[config.mk]
export PLATFORM = asap7
export DESIGN_NAME = fetch_redirect
export DESIGN_NICKNAME = d
export VERILOG_FILES = /design/src/rtl/fetch_redirect_pkg.sv /design/src/rtl/fetch_inst_buf.sv /design/src/rtl/fetch_redirect.sv
export SDC_FILE = /design/constraint.sdc
export NUM_CORES = 1
export LEC_CHECK = 0
export BUFFER_PORTS_ARGS = -buffer_cell BUFx2_ASAP7_75t_R
export CAP_MARGIN = 20
export CORE_MARGIN = 2.5
export CORE_UTILIZATION = 52
export CORNER = BC
export CTS_CLUSTER_DIAMETER = 30
export DETAILED_ROUTE_END_ITERATION = 8
export PLACE_DENSITY = 0.78
export SYNTH_ARGS = -nofsm -noshare
export SYNTH_HDL_FRONTEND = slang
export SYNTH_SLANG_ARGS = --single-unit
[constraint.sdc]
# times in ps, capacitances in fF
create_clock -name clk -period 240 [get_ports clk]
set_input_delay 72 -clock clk [delete_from_list [all_inputs] [get_ports clk]]
set_output_delay 72 -clock clk [all_outputs]
set_load 2 [all_outputs]
[src/rtl/fetch_redirect_pkg.sv]
// Shared fetch-stage types and constants.
package fetch_redirect_pkg;

  typedef enum logic [1:0] {
    S_REQ  = 2'd0,
    S_WAIT = 2'd1,
    S_TRAP = 2'd2
  } fetch_state_e;

  localparam logic [31:0] NOP_INST   = 32'h0000_0013;  // addi x0,x0,0
  localparam logic [6:0]  OPC_BRANCH = 7'b1100011;
  localparam logic [6:0]  OPC_JAL    = 7'b1101111;
  localparam logic [6:0]  OPC_JALR   = 7'b1100111;

endpackage

[src/rtl/fetch_inst_buf.sv]
// One-entry instruction buffer toward decode: load, hold on stall, flush.
module fetch_inst_buf #(
  parameter logic [31:0] NOP_INST = 32'h0000_0013
) (
  input  logic        clk,
  input  logic        rst,
  input  logic        load,
  input  logic        flush,
  input  logic        stall,
  input  logic [31:0] load_inst,
  input  logic [31:0] load_pc,
  output logic [31:0] inst,
  output logic [31:0] inst_pc,
  output logic        inst_valid
);

  logic [31:0] inst_q, inst_d;
  logic [31:0] pc_q, pc_d;
  logic        valid_q, valid_d;

  // Flush beats a new response; otherwise load, hold on stall, or drain to NOP.
  always_comb begin
    inst_d  = inst_q;
    pc_d    = pc_q;
    valid_d = valid_q;
    if (flush) begin
      valid_d = 1'b0;
      inst_d  = NOP_INST;
    end else if (load) begin
      valid_d = 1'b1;
      inst_d  = load_inst;
      pc_d    = load_pc;
    end else if (!stall) begin
      valid_d = 1'b0;
      inst_d  = NOP_INST;
    end
  end

  // Buffer registers.
  always_ff @(posedge clk) begin
    if (rst) begin
      inst_q  <= NOP_INST;
      pc_q    <= '0;
      valid_q <= 1'b0;
    end else begin
      inst_q  <= inst_d;
      pc_q    <= pc_d;
      valid_q <= valid_d;
    end
  end

  assign inst       = inst_q;
  assign inst_pc    = pc_q;
  assign inst_valid = valid_q;

endmodule

[src/rtl/fetch_redirect.sv]
// Fetch stage: owns the PC, issues single-outstanding imem requests and
// redirects on taken branches from execute, killing stale work.
module fetch_redirect #(
  parameter logic [31:0] RESET_PC = 32'h0000_0000,
  parameter logic [31:0] NOP_INST = fetch_redirect_pkg::NOP_INST
) (
  input  logic        clk,
  input  logic        rst,
  input  logic        ex_valid,
  input  logic        br_taken,
  input  logic [31:0] br_target,
  input  logic        stall,
  output logic        imem_req,
  output logic [31:0] imem_addr,
  input  logic        imem_gnt,
  input  logic        imem_rvalid,
  input  logic [31:0] imem_rdata,
  output logic [31:0] inst,
  output logic        inst_valid,
  output logic [31:0] inst_pc,
  output logic        flush,
  output logic        misalign
);
  import fetch_redirect_pkg::*;

  fetch_state_e state_q, state_d;
  logic [31:0]  pc_q, pc_d;
  logic [31:0]  fetch_pc_q, fetch_pc_d;
  logic         discard_q, discard_d;
  logic         flush_q, flush_d;
  logic         misalign_q, misalign_d;
  logic         redirect;
  logic         buf_load, buf_flush;

  assign redirect = ex_valid & br_taken;

  // State register.
  always_ff @(posedge clk) begin
    if (rst) begin
      state_q    <= S_REQ;
      pc_q       <= RESET_PC;
      fetch_pc_q <= '0;
      discard_q  <= 1'b0;
      flush_q    <= 1'b0;
      misalign_q <= 1'b0;
    end else begin
      state_q    <= state_d;
      pc_q       <= pc_d;
      fetch_pc_q <= fetch_pc_d;
      discard_q  <= discard_d;
      flush_q    <= flush_d;
      misalign_q <= misalign_d;
    end
  end

  // Next state: a redirect outside S_TRAP overrides normal fetch progress.
  always_comb begin
    state_d    = state_q;
    pc_d       = pc_q;
    fetch_pc_d = fetch_pc_q;
    discard_d  = discard_q;
    flush_d    = 1'b0;
    misalign_d = misalign_q;
    buf_load   = 1'b0;
    buf_flush  = 1'b0;
    if (redirect && state_q != S_TRAP) begin
      flush_d   = 1'b1;
      buf_flush = 1'b1;
      if (br_target[1]) begin
        misalign_d = 1'b1;
        discard_d  = 1'b0;
        state_d    = S_TRAP;
      end else begin
        pc_d = br_target & ~32'h1;
        // A same-cycle response is the stale one: drop it, nothing left to discard.
        if (state_q == S_WAIT) begin
          discard_d = !imem_rvalid;
          state_d   = imem_rvalid ? S_REQ : S_WAIT;
        end else if (imem_gnt) begin
          discard_d = 1'b1;
          state_d   = S_WAIT;
        end
      end
    end else begin
      case (state_q)
        S_REQ: begin
          if (imem_req && imem_gnt) begin
            fetch_pc_d = pc_q;
            state_d    = S_WAIT;
          end
        end
        S_WAIT: begin
          if (imem_rvalid) begin
            if (discard_q) begin
              discard_d = 1'b0;
            end else begin
              buf_load = 1'b1;
              pc_d     = fetch_pc_q + 32'd4;
            end
            state_d = S_REQ;
          end
        end
        S_TRAP:  state_d = S_TRAP;
        default: state_d = S_REQ;
      endcase
    end
  end

  // Outputs: request only when the buffer can take the result and no redirect.
  always_comb begin
    imem_req  = 1'b0;
    imem_addr = pc_q;
    if (!rst && state_q == S_REQ && !(inst_valid && stall) && !redirect) begin
      imem_req = 1'b1;
    end
  end

  assign flush    = flush_q;
  assign misalign = misalign_q;

  fetch_inst_buf #(
    .NOP_INST (NOP_INST)
  ) u_buf (
    .clk        (clk),
    .rst        (rst),
    .load       (buf_load),
    .flush      (buf_flush),
    .stall      (stall),
    .load_inst  (imem_rdata),
    .load_pc    (fetch_pc_q),
    .inst       (inst),
    .inst_pc    (inst_pc),
    .inst_valid (inst_valid)
  );

endmodule

[asap7_excerpts/config.mk]
# Some lines of asap7/config.mk
# A value set with ?= is a default, which the design's own settings replace.
export DONT_USE_CELLS          = *x1p*_ASAP7* *xp*_ASAP7*
export DONT_USE_CELLS          += SDF* ICG*
export IO_PLACER_H             ?= M4
export IO_PLACER_V             ?= M5
export PLACE_DENSITY ?= 0.60
export MIN_ROUTING_LAYER       ?= M2
export MIN_CLK_ROUTING_LAYER   ?= M4
export MAX_ROUTING_LAYER       ?= M7
[asap7_excerpts/tech.lef]
# Some lines of asap7/lef/asap7_tech_1x_201209.lef
LAYER M1
  TYPE ROUTING ;
  DIRECTION VERTICAL ;
  PITCH 0.036 ;
  WIDTH 0.018 ;
END M1
LAYER M2
  TYPE ROUTING ;
  DIRECTION HORIZONTAL ;
  WIDTH 0.018 ;
  PITCH 0.045 0.036 ;
END M2
LAYER M3
  TYPE ROUTING ;
  DIRECTION VERTICAL ;
  PITCH 0.036 ;
  WIDTH 0.018 ;
END M3
LAYER M4
  TYPE ROUTING ;
  DIRECTION HORIZONTAL ;
  PITCH 0.048 ;
  WIDTH 0.024 ;
END M4
LAYER M5
  TYPE ROUTING ;
  DIRECTION VERTICAL ;
  PITCH 0.048 ;
  WIDTH 0.024 ;
END M5
LAYER M6
  TYPE ROUTING ;
  DIRECTION HORIZONTAL ;
  PITCH 0.064 ;
  WIDTH 0.032 ;
END M6
LAYER M7
  TYPE ROUTING ;
  DIRECTION VERTICAL ;
  PITCH 0.064 ;
  WIDTH 0.032 ;
  TYPE ROUTING ;
  DIRECTION VERTICAL ;
END M7
# Some lines of asap7/lef/asap7sc7p5t_28_R_1x_220121a.lef
SITE asap7sc7p5t
  CLASS CORE ;
  SIZE 0.054 BY 0.270 ;
END asap7sc7p5t
[asap7_excerpts/setRC.tcl]
# Some lines of asap7/setRC.tcl
# kohm/um and fF/um, for estimates until the routed wires are extracted.
set_layer_rc -layer M2 -resistance 4.62311E-02 -capacitance 1.84542E-01
set_layer_rc -layer M3 -resistance 3.63251E-02 -capacitance 1.53955E-01
set_layer_rc -layer M4 -resistance 2.03083E-02 -capacitance 1.89434E-01
set_layer_rc -layer M5 -resistance 1.93005E-02 -capacitance 1.71593E-01
set_layer_rc -layer M6 -resistance 1.18619E-02 -capacitance 1.76146E-01
set_layer_rc -layer M7 -resistance 1.25311E-02 -capacitance 1.47030E-01
set_wire_rc -signal -resistance 3.23151E-02 -capacitance 1.73323E-01
set_wire_rc -clock -resistance 5.13971E-02 -capacitance 1.44549E-01
[asap7_excerpts/cells.lib]
/* Parts of the Liberty data used for synthesis and timing (excerpt, values as in the source).
   Cells: for some kinds of gate, the type with the most total area after synthesis (run 1). Some
   cells of the worst setup path after layout (run 1) are included. Some of that path's arcs have
   their delay table, with only the index points near the path's slews and loads. Further tables are
   examples, with their first few index points only. All files have the units and conditions of the
   first. Other cells, attributes and tables are omitted. */
/* asap7/lib/NLDM/asap7sc7p5t_INVBUF_RVT_FF_nldm_220122.lib.gz */
library (asap7sc7p5t_INVBUF_RVT_FF_nldm_211120) {
  delay_model : table_lookup;
  capacitive_load_unit (1,ff);
  leakage_power_unit : "1pW";
  time_unit : "1ps";
  voltage_unit : "1V";
  nom_temperature : 0;
  nom_voltage : 0.77;
  operating_conditions (PVT_0P77V_0C) {
    process : 1;
    temperature : 0;
    voltage : 0.77;
  }
  lu_table_template (delay_template_7x7_x1) {
    variable_1 : input_net_transition;
    variable_2 : total_output_net_capacitance;
  }
  cell (BUFx3_ASAP7_75t_R) {
    area : 0.08748;
    pin (Y) {
      direction : output;
      function : "A";
      max_capacitance : 92.16;
      timing () {
        related_pin : "A";
        timing_sense : positive_unate;
        timing_type : combinational;
        cell_rise (delay_template_7x7_x1) {
          index_1 ("10, 20, 40");
          index_2 ("1.44, 2.88, 5.76");
          values ( \
            "13.1278, 14.7776, 17.6644", \
            "15.8255, 17.495, 20.3944", \
            "19.397, 21.1285, 24.0605" \
          );
        }
      }
    }
    pin (A) {
      direction : input;
      capacitance : 0.693513;
    }
  }
  cell (INVx2_ASAP7_75t_R) {
    area : 0.05832;
    pin (Y) {
      direction : output;
      function : "!A";
      max_capacitance : 92.16;
      timing () {
        related_pin : "A";
        timing_sense : negative_unate;
        timing_type : combinational;
        cell_fall (delay_template_7x7_x1) {
          index_1 ("10, 20, 40, 80");
          index_2 ("1.44, 2.88");
          values ( \
            "5.5889, 7.70026", \
            "7.02784, 9.84565", \
            "8.81972, 12.6278", \
            "10.8972, 15.9492" \
          );
        }
      }
    }
    pin (A) {
      direction : input;
      capacitance : 1.32045;
    }
  }
}
/* asap7/lib/NLDM/asap7sc7p5t_OA_RVT_FF_nldm_211120.lib.gz */
library (asap7sc7p5t_OA_RVT_FF_nldm_211120) {
  cell (OA211x2_ASAP7_75t_R) {
    area : 0.11664;
    leakage_power () {
      value : 109.87;
    }
    pin (Y) {
      direction : output;
      function : "(A1 * B * C) + (A2 * B * C)";
      max_capacitance : 92.16;
    }
    pin (A1) {
      direction : input;
      capacitance : 0.541166;
    }
    pin (A2) {
      direction : input;
      capacitance : 0.570419;
    }
    pin (B) {
      direction : input;
      capacitance : 0.437017;
    }
    pin (C) {
      direction : input;
      capacitance : 0.447261;
    }
  }
}
/* asap7/lib/NLDM/asap7sc7p5t_SIMPLE_RVT_FF_nldm_211120.lib.gz */
library (asap7sc7p5t_SIMPLE_RVT_FF_nldm_250407) {
  lu_table_template (delay_template_7x7) {
    variable_1 : input_net_transition;
    variable_2 : total_output_net_capacitance;
  }
  cell (NAND2x1_ASAP7_75t_R) {
    area : 0.08748;
    cell_leakage_power : 73.0228;
    leakage_power () {
      value : 73.0228;
    }
    pin (Y) {
      direction : output;
      function : "(!A) + (!B)";
      max_capacitance : 46.08;
    }
    pin (A) {
      direction : input;
      capacitance : 1.07898;
    }
    pin (B) {
      direction : input;
      capacitance : 1.08055;
    }
  }
  cell (NOR3x1_ASAP7_75t_R) {
    area : 0.16038;
    pin (Y) {
      direction : output;
      function : "(!A * !B * !C)";
      max_capacitance : 46.08;
      timing () {
        related_pin : "A";
        timing_sense : negative_unate;
        timing_type : combinational;
        cell_rise (delay_template_7x7) {
          index_1 ("10, 20");
          index_2 ("0.72, 1.44, 2.88");
          values ( \
            "7.87921, 9.92119, 13.8058", \
            "9.55968, 12.2477, 16.7024" \
          );
        }
      }
    }
    pin (A) {
      direction : input;
      capacitance : 1.43523;
    }
    pin (B) {
      direction : input;
      capacitance : 1.39649;
    }
    pin (C) {
      direction : input;
      capacitance : 1.3572;
    }
  }
  cell (OR3x1_ASAP7_75t_R) {
    area : 0.08748;
    pin (Y) {
      direction : output;
      function : "(A) + (B) + (C)";
      max_capacitance : 46.08;
      timing () {
        related_pin : "B";
        timing_sense : positive_unate;
        timing_type : combinational;
        cell_fall (delay_template_7x7) {
          index_1 ("10, 20, 40");
          index_2 ("1.44, 2.88, 5.76");
          values ( \
            "22.8326, 27.0857, 34.4821", \
            "25.0305, 29.2927, 36.6892", \
            "28.6273, 33.0291, 40.5594" \
          );
        }
      }
    }
    pin (A) {
      direction : input;
      capacitance : 0.653695;
    }
    pin (B) {
      direction : input;
      capacitance : 0.613187;
    }
    pin (C) {
      direction : input;
      capacitance : 0.646268;
    }
  }
}
/* asap7/lib/NLDM/asap7sc7p5t_SEQ_RVT_FF_nldm_220123.lib */
library (asap7sc7p5t_SEQ_RVT_FF_nldm_220123) {
  lu_table_template (delay_template_7x7) {
    variable_1 : input_net_transition;
    variable_2 : total_output_net_capacitance;
  }
  power_lut_template (passive_power_template_7x1) {
    variable_1 : input_transition_time;
  }
  cell (DFFHQNx1_ASAP7_75t_R) {
    area : 0.2916;
    leakage_power () {
      value : 150.698;
    }
    pin (QN) {
      direction : output;
      function : "IQN";
      max_capacitance : 46.08;
      timing () {
        related_pin : "CLK";
        timing_sense : non_unate;
        timing_type : rising_edge;
        cell_rise (delay_template_7x7) {
          index_1 ("10, 20");
          index_2 ("1.44, 2.88, 5.76");
          values ( \
            "38.6193, 44.0722, 53.2093", \
            "41.225, 46.6707, 55.7888" \
          );
        }
      }
    }
    pin (CLK) {
      direction : input;
      capacitance : 0.52201;
      internal_power () {
        when : "(!D * !QN)";
        fall_power (passive_power_template_7x1) {
          index_1 ("5, 10");
          values ( \
            "0.729938, 0.724046" \
          );
        }
      }
    }
    pin (D) {
      direction : input;
      capacitance : 0.62135;
    }
    ff (IQN,IQNN) {
      clocked_on : "CLK";
      next_state : "!D";
    }
  }
}
Word level (Yosys, flattened, before mapping):

Cells that the tools add are included.

* add/subtract/negate cells: 1
* eq/ne operators: 9
* multiplexer cells: 29
* bitwise logic cells: 3
* reductions and logical operators: 21

Operators with widths (number)
* 32-bit 2-to-1 mux: 7
* 32-bit by 3-bit adder with 32-bit output (second input constant): 1
* 1-bit 2-to-1 mux: 15
* 2-bit 2-to-1 mux: 6
* 3-bit AND reduction: 3
* 1-bit logical AND: 6
* 3-bit inequality test (second input constant): 2
* 2-bit one-hot mux with 3 select lines: 1
* 1-bit zero test: 4
* 2-bit by 1-bit inequality test with 1-bit output (second input constant): 2
* 2-bit inequality test (second input constant): 2
* 4-bit by 3-bit inequality test with 1-bit output (second input constant): 1
* 2-bit AND reduction: 2
* 4-bit AND reduction: 1
* 2-bit nonzero test: 2
* 3-bit nonzero test: 1
* 2-bit by 1-bit == test with 1-bit output (second input constant): 1
* 2-bit == test (second input constant): 1
* 2-bit zero test: 1
* 1-bit NOT: 2
* 2-bit OR reduction: 1
* 1-bit bitwise AND: 1

* bits in registers: 134
* input bits: 71
* logic and storage cells: 72

Longest topological paths before layout:

Gate-level depths: netlist (run 1).

* word-level depth: 9
* gate-level depth with buffers: 8
* depth with buffers taken out: 5

Cells and area by module:

A second synthesis (run 1) with hierarchy kept.

* cells, all modules: 756
* area total of the unflattened synthesis: 94.639 µm²

Modules (own cells, without submodules)
* fetch_redirect: times used 1, cells an instance 434, area an instance 53.363 µm², seq. area each 20.120 µm²
* fetch_inst_buf: times used 1, cells an instance 322, area an instance 41.276 µm², seq. area each 18.954 µm²

Worst setup path before layout (run 1):

OpenSTA, ideal clock, no wires.

* kind: input to register
* from: in ex_valid
* to: reg u_buf.pc_q[11], in the netlist u_buf.inst_pc[11]
* library setup time: 10.1 ps
* arrival: 215.0 ps
* slack: 14.9 ps
* stages on the path: 6
* cell sequence: NAND2x1 AND5x1 BUFx2 BUFx2 NAND2x1 OA211x2

* word-level cells in the longest chain between the ends: 5
* elaborated cells on any way between the ends: 6
* classes of those cells: mux (2); bitwise (2); reduce/logical (2)

RTL lines
* start: declaration: RTL line fetch_redirect.sv:9 `input logic ex_valid,`
* 1-bit bitwise AND *: RTL line fetch_redirect.sv:35 `assign redirect = ex_valid & br_taken;`
* 1-bit logical AND *: RTL line fetch_redirect.sv:66 `if (redirect && state_q != S_TRAP) begin`
* 1-bit 2-to-1 mux: RTL line fetch_redirect.sv:66
* 1-bit NOT (no source line)
* 2-bit AND reduction (no source line) *
* end signal: assignment: RTL line fetch_inst_buf.sv:47 `pc_q <= pc_d;`
* end: declaration: RTL line fetch_inst_buf.sv:18 `logic [31:0] pc_q, pc_d;`

Every way passes the cells marked *; elsewhere a longest branch is shown, timed or not.
A chain may end at the register's enable or synchronous reset.

Worst setup path after layout (run 1):

* from: reg state_q[1]
* to: out imem_req

* word-level cells in the longest chain between the ends: 5

RTL lines
* start: declaration: RTL line fetch_redirect.sv:26 `fetch_state_e state_q, state_d;`
* start signal: assignment: RTL line fetch_redirect.sv:47 `state_q <= state_d;`
* 2-bit zero test: RTL line fetch_redirect.sv:113 `if (!rst && state_q == S_REQ && !(inst_valid && stall) && !redirect) begin`
* 1-bit logical AND (3 in a row): RTL line fetch_redirect.sv:113
* 1-bit 2-to-1 mux: RTL line fetch_redirect.sv:113
* end: declaration: RTL line fetch_redirect.sv:13 `output logic imem_req,`

Every way passes these cells.

Use of the excerpt's cells after synthesis (run 1):

Instances and area
* DFFHQNx1: number 134, area of all instances 39.074 µm²
* OA211x2: number 85, area of all instances 9.914 µm²
* NAND2x1: number 74, area of all instances 6.474 µm²
* OR3x1: number 20, area of all instances 1.750 µm²
* NOR3x1: number 2, area of all instances 0.321 µm²
* types not in the excerpt (22): number 412, area of all instances 34.467 µm²
* all cells: number 727, area of all instances 92.000 µm²

Slew, load and delay along the final worst setup path (run 1):

Loads are pin plus wire capacitance. Wire resistance can move a delay away from a plain table lookup.

* kind: register to output
* launch clock arrival: 60.5 ps

Arc by arc
* DFFHQNx1: pins CLK->QN, transitions rise->rise, input wire delay 0.0 ps, input slew 10.5 ps, load capacitance 2.15 fF, cell delay 41.4 ps, output arrival 101.9 ps
* INVx2: pins A->Y, transitions rise->fall, input wire delay 0.2 ps, input slew 21.9 ps, load capacitance 2.33 fF, cell delay 8.9 ps, output arrival 111.0 ps
* OR3x1: pins B->Y, transitions fall->fall, input wire delay 0.1 ps, input slew 11.1 ps, load capacitance 2.19 fF, cell delay 25.3 ps, output arrival 136.4 ps
* NOR3x1: pins A->Y, transitions fall->rise, input wire delay 0.1 ps, input slew 16.1 ps, load capacitance 0.83 fF, cell delay 9.3 ps, output arrival 145.7 ps
* BUFx3: pins A->Y, transitions rise->rise, input wire delay 0.0 ps, input slew 13.2 ps, load capacitance 2.63 fF, cell delay 15.1 ps, output arrival 160.9 ps

* arrival: 161.5 ps
* data required time: 168.0 ps
* slack: 6.5 ps

==> run_results.csv, run 1 <==
group,metric,value,unit
floorplanning,die_x,18.3,µm
synthesis,synth_area_leader_cell,"DFFHQNx1",
flow_run,max-cap-violations,0,
layout,diodes,0,
drt,ant_nets,0,
critical_path,arrival,161,ps
clock_tree,hold_buffers,0,
pwr,switching_share,0.234,
synthesis,synth_top_area_frac,0.425,
pwr,p_sw,0.556,mW
critical_path,path_class,"reg -> out",
placement,dp_slack,2.10,ps
layout,multi_input_area,43.4,µm²
synthesis,synthesis.nets,798,
clock_tree,tritoncts,"done",
run_status,status,"completed",
timing,drv_slew,0,
drt,first_iter_violations,213,
drt,drc,0,
synthesis,synthCells,727,
placement,dpl.cell_count,979,
layout,nets,977,
critical_path,worst_ep_required_time,168,ps
timing,period_share,0.973,
timing,slew_headroom,0.709,
global_route,grt_pass1_vias,6930,
worst_hold_path,hold_path_class,"in -> reg",
critical_path,crit_fanout,3,
clock_tree,cts_root_buf,"BUFx4",
synthesis,syn_avg_cell_area,0.127,µm²
pwr,combPwrFrac,0.153,
timing,hold_viol,0,
synthesis,synth_cell_type_count,27,
drt,routed_wl,2330,µm
layout,finish.instance_area,114,µm²
pwr,seqPwrFrac,0.399,
global_route,grt_max_degree,63,
clock_tree,clock-sinks,134,
floorplanning,initial_core_util,0.537,
placement,dp_hpwl,1750,µm
critical_path,worst_setup_path_start_kind,"flip-flop",
drt,wire_per_inst,2.30,µm
pwr,p_clk_frac,0.448,
layout,regArea,39.1,µm²
layout,fin_cells,1015,
timing,whs,26.1,ps
pwr,peakVddDrop,6560,µV
clock_tree,cts_buffer_depth,2,
pwr,power_density,20900,nW/µm²
global_route,overflow,0,
layout,fillers,851,
floorplanning,dieArea,335,µm²
placement,place_area,107,µm²
timing,tightest_slew,93.0,ps
floorplanning,num_rows,48,
timing,finalClockSkew,4.17,ps
layout,area_delta_synth_final,24.0,%
timing,setup_viol,0,
synthesis,ys_top_cells_by_area,"DFFHQNx1, OA211x2, NAND2x1, INVx1, BUFx2",
clock_tree,clk_latency,62,ps
placement,finalWeightedCongestion,0.562,
synthesis,yosysSeqAreaShare,0.425,
global_route,grt_usage,0.0828,
timing,min_period,233,ps
synthesis,synth_seq_cells,134,
global_route,grt_pass1_wl,3590,µm
floorplanning,core_area,171,µm²
critical_path,critPathCaptureType,"output port",
timing,max_freq,4.28,GHz
pwr,intPower,1.82,mW
drt,vias_per_cell,7.04,
clock_tree,cts_made_buffers,17,
pwr,leakagePower,79.0,nW
synthesis,synth_area,92.0,µm²
drt,firstDrtPassIters,4,
floorplanning,die_y,18.3,µm
clock_tree,h-tree-depth,4,
placement,io_buffers,169,
floorplanning,top_level_ports,171,
layout,drive_gt1_frac,0.467,
drt,vias,7149,
timing,fin_ws,6.52,ps
clock_tree,path_clk_slew,11,ps
synthesis,yosysWarnings,1,
[power groups by stage]
stage	clock (mW)	combinational (mW)	sequential (mW)
4_1_cts	1.07	0.366	0.948
2_1_floorplan	0	0.255	0.975
5_1_grt	1.09	0.383	0.950
3_3_place_gp	0	0.357	0.973
3_5_place_dp	0	0.361	0.973
6_report	1.07	0.365	0.948
[stage by stage]
| step | util | power (mW) | TNS (ps) |
|---|---|---|---|
| 6_report | 0.665 | 2.38 | 0 |
| 5_1_grt | 0.665 | 2.43 | -0.187 |
| 4_1_cts | 0.665 | 2.39 | 0 |
| 3_5_place_dp | 0.626 | 1.33 | 0 |
| 3_3_place_gp | 0.626 | 1.33 | 0 |
| 2_1_floorplan | - | 1.23 | 0 |
[critical path: stages, from the launching register on]
cell and delay (ps):
DFFHQNx1 41, INVx2 9, OR3x1 25, NOR3x1 9
BUFx3 15
[cells by family after synthesis]
| family | Yosys count | share of synthesized area |
|---|---|---|
| AO/OA/AOI/OAI | 192 | 0.240 |
| XOR/XNOR | 12 | 0.0214 |
| buffers and inverters | 175 | 0.105 |
| flip-flops | 134 | 0.425 |
| AND/OR/NAND/NOR | 214 | 0.209 |
[final timing paths]
path / slack (ps) / cells after the start / from / to
min reg2reg: 41 / 1 / imem_addr[3] / imem_addr[3]
max reg2reg: 29 / 6 / fetch_pc_q[11] / imem_addr[30]
max: 7 / 4 / state_q[1] / imem_req
min: 26 / 3 / imem_rdata[0] / u_buf.inst[0]
[final cells by class]
type	count	share of cell area
tap	96	0.0245
multi-input combinational	418	0.381
timing repair buffer	219	0.152
clock buffer	31	0.0548
clock inverter	1	0.000639
sequential	134	0.343
inverter	116	0.0447
[per-layer routing]
metal,global-route usage,wire length (µm)
M4,0.0411,256
M7,0,0
M5,0.0434,178
M3,0.161,1100
M6,0,0
M2,0.160,799
[state kept, by name (all words and copies together) (netlist names)]
register and count:
u_buf.inst 32, imem_addr 32, misalign 1, flush 1, u_buf.inst_valid 1, state_q 2
fetch_pc_q 32, u_buf.inst_pc 32, discard_q 1
[what timing repair did]
action                                  4_1_cts  5_1_grt
hold endpoints to repair                      0        0
gates cloned                                  0        0
resized for setup                             2        1
setup buffers                                 3        1
endpoints found under the setup margin        1        1
pin swaps                                     1        2
[synth_stat cells]
cell	instances
XNOR2x2	9
OA211x2	85
AO22x1	3
AND2x2	45
OR3x2	1
BUFx6f	4
OR4x2	2
AND3x1	40
AO221x1	17
DFFHQNx1	134
AOI211x1	6
NAND2x1	74
OR5x1	2
OR3x1	20
OR2x2	8
OAI21x1	14
NOR2x1	5
INVx1	116
AOI21x1	9
NOR3x1	2
XNOR2x1	3
BUFx2	55
AO21x1	32
OAI22x1	2
AND5x1	1
OA21x2	24
OR4x1	14
[cell usage in the layout (no fill, tap or decap), types with 8 or more instances in the layout]
| cell type | instances |
|---|---|
| BUFx6f | 10 |
| DFFHQNx1 | 134 |
| AO21x1 | 32 |
| AND2x2 | 45 |
| OR3x1 | 20 |
| BUFx10 | 16 |
| BUFx3 | 41 |
| INVx1 | 114 |
| AOI21x1 | 9 |
| BUFx2 | 170 |
| OR2x2 | 8 |
| OA21x2 | 24 |
| OA211x2 | 85 |
| AO221x1 | 17 |
| AND3x1 | 40 |
| OAI21x1 | 14 |
| XNOR2x2 | 9 |
| OR4x1 | 13 |
| NAND2x1 | 74 |
Power figures use the tool's default switching activity.
==> inputs of run 2 (changes only) <==
--- a/config.mk
+++ b/config.mk
@@ -13,6 +13,7 @@
 export CTS_CLUSTER_DIAMETER = 30
 export DETAILED_ROUTE_END_ITERATION = 8
 export PLACE_DENSITY = 0.78
+export REMOVE_ABC_BUFFERS = 1
 export SYNTH_ARGS = -nofsm -noshare
 export SYNTH_HDL_FRONTEND = slang
 export SYNTH_SLANG_ARGS = --single-unit
==> run_results.csv, run 2 (synthesis results as in run 1) <==
group,metric,value,unit
run_status,status,"completed",
global_route,overflow,0,
global_route,grt_pass1_wl,3510,µm
timing,drv_slew,0,
drt,vias_per_cell,7.04,
pwr,power_density,20500,nW/µm²
clock_tree,cts_made_buffers,17,
drt,ant_nets,0,
timing,min_period,234,ps
clock_tree,tritoncts,"done",
floorplanning,die_y,18.3,µm
critical_path,critPathCaptureType,"output port",
timing,whs,24.6,ps
pwr,leakagePower,78.0,nW
worst_hold_path,hold_path_depth,3,
drt,first_iter_violations,220,
timing,tightest_slew,114,ps
drt,drc,0,
timing,setup_viol,0,
layout,mostFrequentLayoutCells,"BUFx2, DFFHQNx1, INVx1",
timing,max_freq,4.27,GHz
clock_tree,cts_root_buf,"BUFx4",
global_route,grt_max_degree,63,
global_route,use_m4,0.0382,
clock_tree,path_clk_slew,12,ps
drt,routed_wl,2300,µm
timing,period_share,0.976,
pwr,peakVddDrop,6760,µV
drt,wire_per_inst,2.27,µm
global_route,m2_usage,0.157,
global_route,grt_usage,0.0813,
critical_path,worst_ep_required_time,168,ps
critical_path,arrival,162,ps
clock_tree,clk_latency,61,ps
flow_run,max-cap-violations,0,
critical_path,crit_start,"state_q[1]",
global_route,grt-busiest-layer,"M2",
critical_path,path_class,"reg -> out",
clock_tree,cts_buffer_depth,2,
drt,vias,7114,
timing,finalClockSkew,3.58,ps
floorplanning,num_rows,48,
placement,io_buffers,169,
layout,area_delta_synth_final,23.1,%
floorplanning,top_level_ports,171,
critical_path,r2r_slack,17,ps
critical_path,reg2regPathDepth,5,
clock_tree,clock-sinks,134,
clock_tree,h-tree-depth,4,
floorplanning,core_area,171,µm²
layout,nets,972,
worst_hold_path,hold_end,"u_buf.inst[4]",
placement,finalWeightedCongestion,0.571,
critical_path,r2r_start,"fetch_pc_q[11]",
critical_path,crit_fanout,2,
drt,firstDrtPassIters,6,
layout,final_common_cell,"BUFx2",
global_route,grt_pass1_vias,6619,
layout,drive_gt1_frac,0.464,
global_route,gr-usage-m3,0.154,
critical_path,r2r_end,"imem_addr[22]",
worst_hold_path,hold_path_class,"in -> reg",
timing,rsz0062_at_grt,"yes",
floorplanning,initial_core_util,0.537,
critical_path,worst_setup_path_start_kind,"flip-flop",
floorplanning,die_x,18.3,µm
worst_hold_path,hold_start,"imem_rdata[4]",
placement,dp_hpwl,1710,µm
layout,fin_cells,1010,
placement,dpl.cell_count,974,
floorplanning,dieArea,335,µm²
timing,slew_headroom,0.642,
layout,diodes,0,
timing,hold_viol,0,
-- run 2: cell types whose count changed in the layout (fill, tap and decap cells not counted), sizes merged --
cell,change
INV,+1
BUF,-6
-- run 2: per-stage QoR --
step	setup slack [ps]	TNS, ps	util	total power [mW]	area (µm²)
floorplan	-320	-21492	-	1.23	87.4
global placement	2.13	0	0.624	1.33	107
detailed placement	2.89	0	0.624	1.33	107
CTS	3.76	0	0.660	2.33	113
global route	-1.97	-1.97	0.661	2.37	113
finish	5.74	0	0.661	2.32	113
-- run 2: how the worst max path moves through the flow --
stage,to
after floorplan,imem_addr[2]
after global placement,state_q[1]
after detailed placement,state_q[1]
after CTS,imem_req
after global routing,imem_req
final,imem_req
-- run 2: worst max-delay path, stage by stage (launching register included) --
cell	delay (ps)
DFFHQNx1	41
INVx2	8
OR3x1	26
NOR3x1	9
BUFx3	15
-- run 2: cell type report --
class	instances	area (µm²)
fill	874	58.2
tap	96	2.80
clock buffer	30	5.77
clock inverter	2	0.175
sequential	134	39.1
inverter	116	5.10
multi-input combinational	418	43.4
timing repair buffer	214	16.9
-- run 2: per-layer routing --
layer,wire (µm),vias up
M1,-,2785
M2,777,3689
M3,1060,487
M4,243,153
M5,217,0
M6,0,0
M7,0,-
-- run 2: power breakdown --
group          total [mW]  switching [mW]  internal, mW
clock                1.01           0.343         0.666
sequential          0.949          0.0293         0.919
combinational       0.364           0.183         0.181
total                2.32           0.555          1.77
-- run 2: what timing repair did --
item	CTS	global route
pin swaps	1	2
gates resized for setup	2	1
hold buffers	0	0
setup buffers	3	1
endpoints found under the setup margin	1	1
hold endpoints to repair	0	0
==> inputs of run 3 (changes only) <==
--- a/config.mk
+++ b/config.mk
@@ -7,6 +7,7 @@
 export LEC_CHECK = 0
 export BUFFER_PORTS_ARGS = -buffer_cell BUFx2_ASAP7_75t_R
 export CAP_MARGIN = 20
+export CORE_ASPECT_RATIO = 1.4
 export CORE_MARGIN = 2.5
 export CORE_UTILIZATION = 52
 export CORNER = BC
==> run_results.csv, run 3 (synthesis results as in run 1) <==
group,metric,value,unit
timing,max_freq,4.28,GHz
pwr,leakagePower,78.3,nW
placement,place_area,108,µm²
critical_path,critPathCaptureType,"output port",
critical_path,arrival,161,ps
global_route,grt_usage,0.0801,
clock_tree,cts_root_buf,"BUFx4",
placement,dpl.cell_count,993,
global_route,gr-usage-m3,0.152,
floorplanning,initial_core_util,0.535,
critical_path,worst_setup_path_start_kind,"flip-flop",
clock_tree,clock-sinks,134,
timing,period_share,0.973,
critical_path,crit_fanout,2,
clock_tree,clk_latency,62,ps
drt,vias,7088,
drt,first_iter_violations,180,
drt,wire_per_inst,2.22,µm
timing,min_period,233,ps
clock_tree,h-tree-depth,4,
layout,drive_gt1_frac,0.465,
layout,fillers,876,
critical_path,slowest_stage,"DFFHQNx2",
clock_tree,path_clk_slew,11,ps
global_route,m2_usage,0.162,
global_route,overflow,0,
floorplanning,dieArea,337,µm²
global_route,use_m4,0.0496,
floorplanning,top_level_ports,171,
floorplanning,num_rows,57,
global_route,grt_pass1_vias,6711,
layout,multi_input_area,43.4,µm²
clock_tree,hold_buffers,0,
pwr,peakVddDrop,10000,µV
timing,tightest_slew,74.2,ps
timing,finalClockSkew,4.63,ps
layout,regArea,39.1,µm²
flow_run,max-cap-violations,0,
critical_path,crit_chain,"INVx3 -> OR3x1 -> NOR3x1 -> BUFx3",
worst_hold_path,hold_path_class,"in -> reg",
timing,hold_viol,0,
critical_path,path_class,"reg -> out",
timing,slew_headroom,0.768,
critical_path,critical_path.max_stage_delay,45,ps
layout,fin_cells,1028,
timing,setup_viol,0,
pwr,power,2.29,mW
run_status,status,"completed",
clock_tree,cts_made_buffers,17,
clock_tree,tritoncts,"done",
drt,drc,0,
floorplanning,core_area,172,µm²
layout,final_common_cell,"BUFx2",
critical_path,worst_ep_required_time,168,ps
global_route,grt-busiest-layer,"M2",
layout,diodes,0,
placement,io_buffers,169,
critical_path,path_buf_inv,2,
critical_path,critical_path.top_delay_family,"flip-flops",
layout,finish.instance_area,114,µm²
global_route,grt_max_degree,43,
global_route,grt_pass1_wl,3500,µm
timing,setup_tns,0,ps
layout,mostFrequentLayoutCells,"BUFx2, DFFHQNx1, INVx1",
floorplanning,die_y,20.7,µm
layout,area_delta_synth_final,23.8,%
drt,ant_nets,0,
placement,dp_hpwl,1730,µm
pwr,power_density,20100,nW/µm²
drt,vias_per_cell,6.89,
clock_tree,cts_buffer_depth,2,
placement,finalWeightedCongestion,0.551,
drt,routed_wl,2280,µm
timing,drv_slew,0,
layout,nets,973,
timing,rsz0062_at_grt,"no",
drt,firstDrtPassIters,4,
floorplanning,die_x,16.2,µm
layout,utilization,0.662,
-- run 3: where the power goes --
part	switching, mW	total, mW	internal [mW]
sequential	0.0295	0.949	0.919
clock	0.363	0.980	0.617
combinational	0.183	0.363	0.180
total	0.576	2.29	1.72
-- run 3: layout make-up --
| type | instances | share of cell area |
|---|---|---|
| Clock inverter | 6 | 0.00512 |
| Sequential cell | 134 | 0.343 |
| Multi-Input combinational cell | 418 | 0.382 |
| Tap cell | 114 | 0.0292 |
| Clock buffer | 25 | 0.0455 |
| Timing Repair Buffer | 215 | 0.150 |
| Inverter | 116 | 0.0449 |
-- run 3: stage by stage --
step	hold WS (ps)	worst slack, ps
after floorplan	38.8	-320
after global placement	40.1	-5.28
after detailed placement	40.5	-6.45
after CTS	24.3	2.38
after global routing	22.7	0.863
final	25.4	6.53
-- run 3: final timing paths --
check / slack, ps / endpoint / cells after the start / startpoint
hold reg to reg: 41 / imem_addr[7] / 1 / imem_addr[7]
setup reg to reg: 19 / imem_addr[3] / 6 / state_q[1]
hold / removal: 25 / u_buf.inst[4] / 3 / imem_rdata[4]
setup / recovery: 7 / imem_req / 4 / state_q[1]
-- run 3: layer usage --
metal  routed length (µm)  vias up
M2                    802     3718
M5                    116        2
M4                    323       95
M1                      -     2786
M6                      0        0
M3                   1040      487
M7                      0        -
-- run 3: worst reg2reg max path: stages, from the launching register on --
cell	delay [ps]
DFFHQNx2	46
BUFx3	17
BUFx3	15
OA211x2	28
OR2x2	38
OA211x2	53
AOI211x1	11
-- run 3: what timing repair did --
| item | CTS | global route |
|---|---|---|
| pin swaps | 1 | 1 |
| setup buffers | 3 | 1 |
| setup endpoints to repair | 1 | 1 |
| gates resized for setup | 4 | 1 |
